### src/rtl/dsp_pcm_slave_pkg.sv
// dsp_pcm_slave_pkg: shared register map, encodings and helpers for the DSP-mode PCM slave
package dsp_pcm_slave_pkg;
    localparam logic [7:0] CONFIG_ADDR    = 8'h00;
    localparam logic [7:0] STATUS_ADDR    = 8'h04;
    localparam logic [7:0] FRAME_CNT_ADDR = 8'h08;
    localparam logic [31:0] UNMAPPED_DATA = 32'hdeadbabe;
    typedef enum logic [1:0] {BPS_16, BPS_20, BPS_24, BPS_32} bps_e;
    typedef enum logic [1:0] {IDLE_S, WAIT_FS_S, LCHAN_S, RCHAN_S} state_e;
    function automatic logic [4:0] bw_m1_of(input bps_e b);
        return b == BPS_16 ? 5'd15 : b == BPS_20 ? 5'd19 : b == BPS_24 ? 5'd23 : 5'd31;
    endfunction
    function automatic logic [31:0] sext(input logic [31:0] v, input bps_e b);
        return b == BPS_16 ? {{16{v[15]}}, v[15:0]} :
               b == BPS_20 ? {{12{v[19]}}, v[19:0]} :
               b == BPS_24 ? {{8{v[23]}}, v[23:0]} : v;
    endfunction
endpackage

### src/rtl/dsp_pcm_slave_if.sv
// dsp_pcm_slave_if: local-bus register port
// Signals: wr_en/rd_en strobes, addr, wr_data from the master; wr_valid/rd_valid acks and rd_data from the slave.
interface dsp_pcm_slave_if #(parameter int DATA_W = 32, parameter int ADDR_W = 8);
    logic              wr_en;
    logic              rd_en;
    logic [ADDR_W-1:0] addr;
    logic [DATA_W-1:0] wr_data;
    logic              wr_valid;
    logic              rd_valid;
    logic [DATA_W-1:0] rd_data;
    modport master (output wr_en, rd_en, addr, wr_data, input wr_valid, rd_valid, rd_data);
    modport slave (input wr_en, rd_en, addr, wr_data, output wr_valid, rd_valid, rd_data);
endinterface

### src/rtl/dsp_pcm_slave_sync_edge_det.sv
// sync_edge_det: N-stage synchronizer with single-cycle rise/fall pulses on the synchronized level
// Ports: clk, rst_n (async, active-low); d async input; q synchronized level; rise/fall edge pulses.
module sync_edge_det #(parameter int STAGES = 2) (
    input  logic clk,
    input  logic rst_n,
    input  logic d,
    output logic q,
    output logic rise,
    output logic fall
);
    logic [STAGES-1:0] sr;
    logic prev;
    always_ff @(posedge clk or negedge rst_n) begin
        if (!rst_n) begin
            sr <= '0;
            prev <= 1'b0;
        end else begin
            sr <= STAGES'({sr, d});
            prev <= q;
        end
    end
    assign q = sr[STAGES-1];
    assign rise = q & ~prev;
    assign fall = ~q & prev;
endmodule

### src/rtl/dsp_pcm_slave.sv
// dsp_pcm_slave: slave-side DSP-mode (LRP=1) audio serial port with local-bus control registers
// Ports: clk, rst_n (async, active-low); lb local-bus register port; BCLK_IN/LRCK_IN/SDI from the master;
//   SDO to the master; rx_pcm_valid/rx_lpcm_data/rx_rpcm_data received pair; tx_pcm_nxt/tx_lpcm_data/tx_rpcm_data send pair.
module dsp_pcm_slave
    import dsp_pcm_slave_pkg::*;
#(
    parameter int LB_DATA_W   = 32,
    parameter int LB_ADDR_W   = 8,
    parameter int SYNC_STAGES = 2,
    parameter int FRM_CNTR_W  = 16
) (
    input  logic              clk,
    input  logic              rst_n,
    dsp_pcm_slave_if.slave    lb,
    input  logic              BCLK_IN,
    input  logic              LRCK_IN,
    input  logic              SDI,
    output logic              SDO,
    output logic              rx_pcm_valid,
    output logic [31:0]       rx_lpcm_data,
    output logic [31:0]       rx_rpcm_data,
    output logic              tx_pcm_nxt,
    input  logic [31:0]       tx_lpcm_data,
    input  logic [31:0]       tx_rpcm_data
);
    state_e state, state_nxt;
    bps_e cfg_bps, act_bps;
    logic cfg_en, err, done, cfg_wr;
    logic start, smp, fin, ferr, drv, fs;
    logic bclk_rise, bclk_fall, lrck_q, bclk_q_unused, unused_wr_bits;
    logic [1:0] lrck_edge_unused;
    logic [SYNC_STAGES-1:0] sdi_sr;
    logic [4:0] cnt, bw_m1, idx;
    logic [31:0] tx_l, tx_r, rx_l, rx_r;
    logic [FRM_CNTR_W-1:0] frame_cnt;
    sync_edge_det #(.STAGES(SYNC_STAGES)) u_bclk (
        .clk(clk), .rst_n(rst_n), .d(BCLK_IN), .q(bclk_q_unused), .rise(bclk_rise), .fall(bclk_fall)
    );
    sync_edge_det #(.STAGES(SYNC_STAGES)) u_lrck (
        .clk(clk), .rst_n(rst_n), .d(LRCK_IN), .q(lrck_q), .rise(lrck_edge_unused[0]), .fall(lrck_edge_unused[1])
    );
    assign fs = bclk_rise & lrck_q;
    assign bw_m1 = bw_m1_of(act_bps);
    assign idx = bw_m1 - cnt;
    assign cfg_wr = lb.wr_en && lb.addr == LB_ADDR_W'(CONFIG_ADDR);
    assign unused_wr_bits = ^{lb.wr_data[LB_DATA_W-1:5], lb.wr_data[1]};
    always_ff @(posedge clk or negedge rst_n) begin
        if (!rst_n) state <= IDLE_S;
        else state <= state_nxt;
    end
    // A frame sync seen mid-frame restarts the frame and flags an error.
    always_comb begin
        state_nxt = state;
        start = 1'b0;
        smp = 1'b0;
        fin = 1'b0;
        ferr = 1'b0;
        drv = 1'b0;
        if (!cfg_en) state_nxt = IDLE_S;
        else case (state)
            IDLE_S: state_nxt = WAIT_FS_S;
            WAIT_FS_S: begin
                start = fs;
                state_nxt = fs ? LCHAN_S : WAIT_FS_S;
            end
            default: begin
                drv = bclk_fall;
                start = fs;
                ferr = fs;
                smp = bclk_rise & ~fs;
                fin = smp && cnt == bw_m1 && state == RCHAN_S;
                state_nxt = fs ? LCHAN_S : (smp && cnt == bw_m1) ? (state == LCHAN_S ? RCHAN_S : WAIT_FS_S) : state;
            end
        endcase
    end
    always_ff @(posedge clk or negedge rst_n) begin
        if (!rst_n) begin
            cfg_en <= 1'b0;
            cfg_bps <= BPS_16;
            act_bps <= BPS_16;
            err <= 1'b0;
            done <= 1'b0;
            cnt <= '0;
            tx_l <= '0;
            tx_r <= '0;
            rx_l <= '0;
            rx_r <= '0;
            frame_cnt <= '0;
            sdi_sr <= '0;
            SDO <= 1'b0;
            rx_pcm_valid <= 1'b0;
            rx_lpcm_data <= '0;
            rx_rpcm_data <= '0;
            tx_pcm_nxt <= 1'b0;
            lb.wr_valid <= 1'b0;
            lb.rd_valid <= 1'b0;
            lb.rd_data <= '0;
        end else begin
            sdi_sr <= SYNC_STAGES'({sdi_sr, SDI});
            lb.wr_valid <= lb.wr_en;
            lb.rd_valid <= lb.rd_en;
            if (cfg_wr) begin
                cfg_en <= lb.wr_data[0];
                cfg_bps <= bps_e'(lb.wr_data[3:2]);
            end
            if (lb.rd_en)
                lb.rd_data <= lb.addr == LB_ADDR_W'(CONFIG_ADDR) ? LB_DATA_W'({cfg_bps, 1'b0, cfg_en}) :
                              lb.addr == LB_ADDR_W'(STATUS_ADDR) ? LB_DATA_W'({err, state}) :
                              lb.addr == LB_ADDR_W'(FRAME_CNT_ADDR) ? LB_DATA_W'(frame_cnt) : LB_DATA_W'(UNMAPPED_DATA);
            err <= ferr | (err & ~(cfg_wr & lb.wr_data[4]));
            tx_pcm_nxt <= start;
            done <= fin;
            rx_pcm_valid <= done;
            if (done) begin
                rx_lpcm_data <= sext(rx_l, act_bps);
                rx_rpcm_data <= sext(rx_r, act_bps);
                frame_cnt <= frame_cnt + 1'b1;
            end
            if (start) begin
                act_bps <= cfg_bps;
                tx_l <= tx_lpcm_data;
                tx_r <= tx_rpcm_data;
                cnt <= '0;
            end
            if (smp) begin
                cnt <= cnt == bw_m1 ? '0 : cnt + 1'b1;
                if (state == LCHAN_S) rx_l <= {rx_l[30:0], sdi_sr[SYNC_STAGES-1]};
                else rx_r <= {rx_r[30:0], sdi_sr[SYNC_STAGES-1]};
            end
            if (drv) SDO <= state == LCHAN_S ? tx_l[idx] : tx_r[idx];
            if (fin || state == IDLE_S || !cfg_en) begin
                SDO <= 1'b0;
                cnt <= '0;
            end
        end
    end
endmodule

### src/flat_wrapper.sv
// flat-port wrapper written by rule: the top's interface ports become plain ports
module dsp_pcm_slave_flat import dsp_pcm_slave_pkg::*;
#(
    parameter int LB_DATA_W   = 32,
    parameter int LB_ADDR_W   = 8,
    parameter int SYNC_STAGES = 2,
    parameter int FRM_CNTR_W  = 16
)
  (clk, rst_n, BCLK_IN, LRCK_IN, SDI, SDO, rx_pcm_valid, rx_lpcm_data, rx_rpcm_data, tx_pcm_nxt, tx_lpcm_data, tx_rpcm_data, lb_wr_en, lb_rd_en, lb_addr, lb_wr_data, lb_wr_valid, lb_rd_valid, lb_rd_data);
  dsp_pcm_slave_if #(.DATA_W(32), .ADDR_W(8)) lb_i ();
  input  logic clk;
  input  logic rst_n;
  input  logic BCLK_IN;
  input  logic LRCK_IN;
  input  logic SDI;
  output logic SDO;
  output logic rx_pcm_valid;
  output logic [31:0] rx_lpcm_data;
  output logic [31:0] rx_rpcm_data;
  output logic tx_pcm_nxt;
  input  logic [31:0] tx_lpcm_data;
  input  logic [31:0] tx_rpcm_data;
  input wire logic [$bits(lb_i.wr_en)-1:0] lb_wr_en;
  input wire logic [$bits(lb_i.rd_en)-1:0] lb_rd_en;
  input wire logic [$bits(lb_i.addr)-1:0] lb_addr;
  input wire logic [$bits(lb_i.wr_data)-1:0] lb_wr_data;
  output wire logic [$bits(lb_i.wr_valid)-1:0] lb_wr_valid;
  output wire logic [$bits(lb_i.rd_valid)-1:0] lb_rd_valid;
  output wire logic [$bits(lb_i.rd_data)-1:0] lb_rd_data;
  assign lb_i.wr_en = lb_wr_en;
  assign lb_i.rd_en = lb_rd_en;
  assign lb_i.addr = lb_addr;
  assign lb_i.wr_data = lb_wr_data;
  assign lb_wr_valid = lb_i.wr_valid;
  assign lb_rd_valid = lb_i.rd_valid;
  assign lb_rd_data = lb_i.rd_data;
  dsp_pcm_slave #(.LB_DATA_W(LB_DATA_W), .LB_ADDR_W(LB_ADDR_W), .SYNC_STAGES(SYNC_STAGES), .FRM_CNTR_W(FRM_CNTR_W)) u_core (.clk(clk), .rst_n(rst_n), .lb(lb_i), .BCLK_IN(BCLK_IN), .LRCK_IN(LRCK_IN), .SDI(SDI), .SDO(SDO), .rx_pcm_valid(rx_pcm_valid), .rx_lpcm_data(rx_lpcm_data), .rx_rpcm_data(rx_rpcm_data), .tx_pcm_nxt(tx_pcm_nxt), .tx_lpcm_data(tx_lpcm_data), .tx_rpcm_data(tx_rpcm_data));
endmodule
### config.mk
export PLATFORM = asap7
export DESIGN_NAME = dsp_pcm_slave_flat
export DESIGN_NICKNAME = d
export VERILOG_FILES = /design/src/rtl/dsp_pcm_slave_pkg.sv /design/src/rtl/dsp_pcm_slave_if.sv /design/src/rtl/dsp_pcm_slave_sync_edge_det.sv /design/src/rtl/dsp_pcm_slave.sv /design/src/flat_wrapper.sv
export SDC_FILE = /design/constraint.sdc
export NUM_CORES = 1
export LEC_CHECK = 0
export CORE_ASPECT_RATIO = 1.4
export CORE_MARGIN = 1
export CORE_UTILIZATION = 48
export CORNER = TC
export CTS_CLUSTER_SIZE = 10
export DETAILED_ROUTE_END_ITERATION = 10
export DONT_BUFFER_PORTS = 1
export PLACE_DENSITY_LB_ADDON = 0.3
export REMOVE_ABC_BUFFERS = 1
export SLEW_MARGIN = 30
export SYNTH_ARGS = -nofsm -noshare
export SYNTH_HDL_FRONTEND = slang
export SYNTH_HIERARCHICAL = 1
export SYNTH_MINIMUM_KEEP_SIZE = 0
export SYNTH_SLANG_ARGS = --single-unit
### constraint.sdc
# times in ps, capacitances in fF
create_clock -name clk -period 590 [get_ports clk]
set_input_delay 118 -clock clk [delete_from_list [all_inputs] [get_ports clk]]
set_output_delay 118 -clock clk [all_outputs]
set_load 0.5 [all_outputs]
==> key figures <==
Outcome
  • Status: finished, final reports clean

Setup path
  • Reg2Reg Capture Point: u_core/SDO$_DFFE_PN0P_
  • R2r startpoint: u_core/act_bps[0]$_DFFE_PN0P_
  • Crit path buf inv count: 3
  • CP Cell Sequence: INVx1 > AND3x1 > INVx1 > FAx1 > INVx1 > AND2x2 > AO22x1 > OR4x1 > AOI211x1 > OR4x1 > OA21x2
  • Setup CP Type: flop to flop
  • CP top delay family: adder cells
  • Startpoint types: flop
  • Flop2flop setup slack: 88 ps
  • Critical-path maximum fanout: 8
  • Worst reg2reg path depth: 11
  • CP Capture Type: flop
  • Worst path max stage delay: 135 ps
  • Worst path required time: 679 ps
  • Crit-path slowest cell: FAx1
  • Critical Path AT: 591 ps
  • Cell repeated most along the worst path: INVx1

Power
  • Peak supply drop: 4.178 mV
  • P_sw: 0.0004899 W
  • P_int: 0.001045 W
  • Leak: 131.7 nW
  • Sequential power share: 43.8%
  • Logic pwr share: 22.4%
  • Sw Share: 31.91%
  • PD cells: 7963 nW/um^2
  • Power share of the clock group: 33.8%

Clocking
  • # clock sinks: 251
  • Root Buffer: BUFx8
  • Clock Tree Buf Depth: 3
  • CTS clk-pin slew, worst paths: 12 ps
  • CTS tree: done
  • Clock latency on the worst-skew pair: 99 ps
  • # resized after CTS: 0
  • Setup Buffers After CTS: 0
  • Inserted Clock Buffers: 29
  • CTS H-tree depth: 1

Yosys
  • Cell count after synthesis: 1113
  • Post-synthesis cell area: 171.4 sq um
  • Yosys warns: 35
  • Mapped Avg Cell Area: 0.1540 sq um

Floorplan
  • Die ar.: 437.6 sq um
  • Initial Util: 48.59%
  • Die height: 24.36 microns
  • # rows: 82
  • Core Area: 352.7 sq um
  • Die W: 17.97 microns
  • Io pins: 212

Min path
  • Min-Delay Path Depth: 0
  • Tightest Hold Check Type: input pin to flop
  • Hold Path Origin: BCLK_IN
  • WHS Endpoint: u_core/u_bclk/sr[0]$_DFF_PN0_

Global route
  • Largest net degree at the start of global routing: 240
  • GR Util All Layers: 8.523%
  • Vias in the first global route: 9550
  • First-pass GRT wire length: 4920 microns
  • Remaining global-route overflow: 0

Routing
  • Via count: 10470
  • Vias per cell: 7.011
  • DR WL/cell: 2.095 microns
  • ANT nets after route: 0
  • # DRC: 0
  • Drt pass-1 iters: 4
  • First DRT Iteration DRCs: 271
  • Overall routed net length: 3130 microns

Flow run
  • Max_cap viols: 0

STA
  • Worst slew margin: 37.19%
  • Fin crit share: 85.06%
  • Hold Vio Cnt, Final: 0
  • Final setup violation count: 0
  • Worst Skew: 11.54 ps
  • Worst-Margin Slew: 201.0 ps
  • Fmax: 1.993 GHz
  • Slew Limit Fails: 0
  • Setup TNS after final layout: 0 ps
  • Period minus WS final: 501.9 ps
  • RSZ-0062 raised after global routing: false

Finish
  • Ant diodes: 0
  • Final cell count without fillers: 1494
  • Fraction of layout cells with a size suffix above 1: 16.62%
  • Final #Nets: 1441
  • Area grow syn2layout: 12.51%

Placement
  • I/O Buffers: 0
  • GPL Wtd Cong: 0.5474
  • DP HPWL: 2127 microns
  • Placed insts: 1458
==> placed cells by master, fill, tap and decap left out, types with 5 or more instances in the layout <==
cell,count
INVx1,128
OR4x1,14
BUFx16f,26
XOR2x2,12
OR3x1,18
AOI211x1,10
NAND2x1,73
BUFx3,12
OA21x2,81
TIEHIx1,251
AOI21x1,63
AND3x1,84
OAI21x1,37
AO22x1,8
DFFASRHQNx1,251
AO21x1,102
NOR2x1,57
TIELOx1,5
OR2x2,12
AND2x2,30
OA211x2,27
==> state kept, by name, summed over array words and instances, names as in the netlist, 5 cells and up <==
name                 flops
u_core/rx_l             32
u_core/rx_lpcm_data     32
u_core/rx_r             32
u_core/rx_rpcm_data     32
u_core/tx_l             32
u_core/tx_r             32
u_core/lb.rd_data       17
u_core/frame_cnt        16
u_core/cnt               5
==> power groups by stage <==
stage | Clock (W) | Combinational [W] | Sequential [W]
final | 0.000519 | 0.000344 | 0.000672
after global placement | 0 | 0.000328 | 0.000678
after CTS | 0.000525 | 0.000334 | 0.000673
after detailed placement | 0 | 0.000332 | 0.000680
after global routing | 0.000542 | 0.000364 | 0.000680
after floorplan | 0 | 0.000273 | 0.000686
==> area by class of cell <==
class	instances	area, sq um
Clock buffer	30	8.938
Clock inverter	2	0.4666
Inverter	132	5.919
Sequential cell	251	95.15
Multi-Input combinational cell	641	63.98
Tie cell	256	11.20
Tap cell	164	4.782
Fill cell	1729	159.9
Timing Repair Buffer	18	2.362
==> repair_timing <==
| item | 4_1_cts | 5_1_grt |
|---|---|---|
| hold buffers | 1 | 1 |
| endpoints found under the setup margin | 0 | 0 |
| endpoints found under the hold margin | 13 | 14 |
==> layer usage <==
layer | GRT usage, % | routed length (microns) | vias to the layer above
M7 | 0 | 0 | -
M4 | 3.314 | 330 | 126
M3 | 18.04 | 1599 | 555
M2 | 18.01 | 1062 | 5977
M1 | - | - | 3814
M6 | 0 | 1 | 0
M5 | 2.416 | 135 | 2
==> per-stage QoR <==
stage / power [W] / hold WS, ps / util (%) / area (sq um) / setup WS [ps]
after floorplan: 0.0009585 / 46.63 / - / 176.2 / -132.6
after global placement: 0.001006 / 47.15 / 51.71 / 182.4 / 96.59
after detailed placement: 0.001013 / 46.91 / 51.71 / 182.4 / 91.89
after CTS: 0.001531 / 1.947 / 54.39 / 191.8 / 90.60
after global routing: 0.001587 / 1.406 / 54.66 / 192.8 / 70.18
final: 0.001535 / 5.302 / 54.66 / 192.8 / 88.15
==> worst max path at each step <==
stage / start / to / slack [ps] / depth (start not counted)
floorplan: u_core/state[0]$_DFFE_PN0P_ / u_core/act_bps[0]$_DFFE_PN0P_ / -133 / 5
global placement: u_core/cnt[2]$_DFFE_PN0P_ / u_core/SDO$_DFFE_PN0P_ / 97 / 11
detailed placement: u_core/cnt[2]$_DFFE_PN0P_ / u_core/SDO$_DFFE_PN0P_ / 92 / 11
CTS: u_core/act_bps[0]$_DFFE_PN0P_ / u_core/SDO$_DFFE_PN0P_ / 91 / 11
global route: u_core/act_bps[0]$_DFFE_PN0P_ / u_core/SDO$_DFFE_PN0P_ / 70 / 11
finish: u_core/act_bps[0]$_DFFE_PN0P_ / u_core/SDO$_DFFE_PN0P_ / 88 / 11
Note: power is estimated with default switching activity, not from simulation.
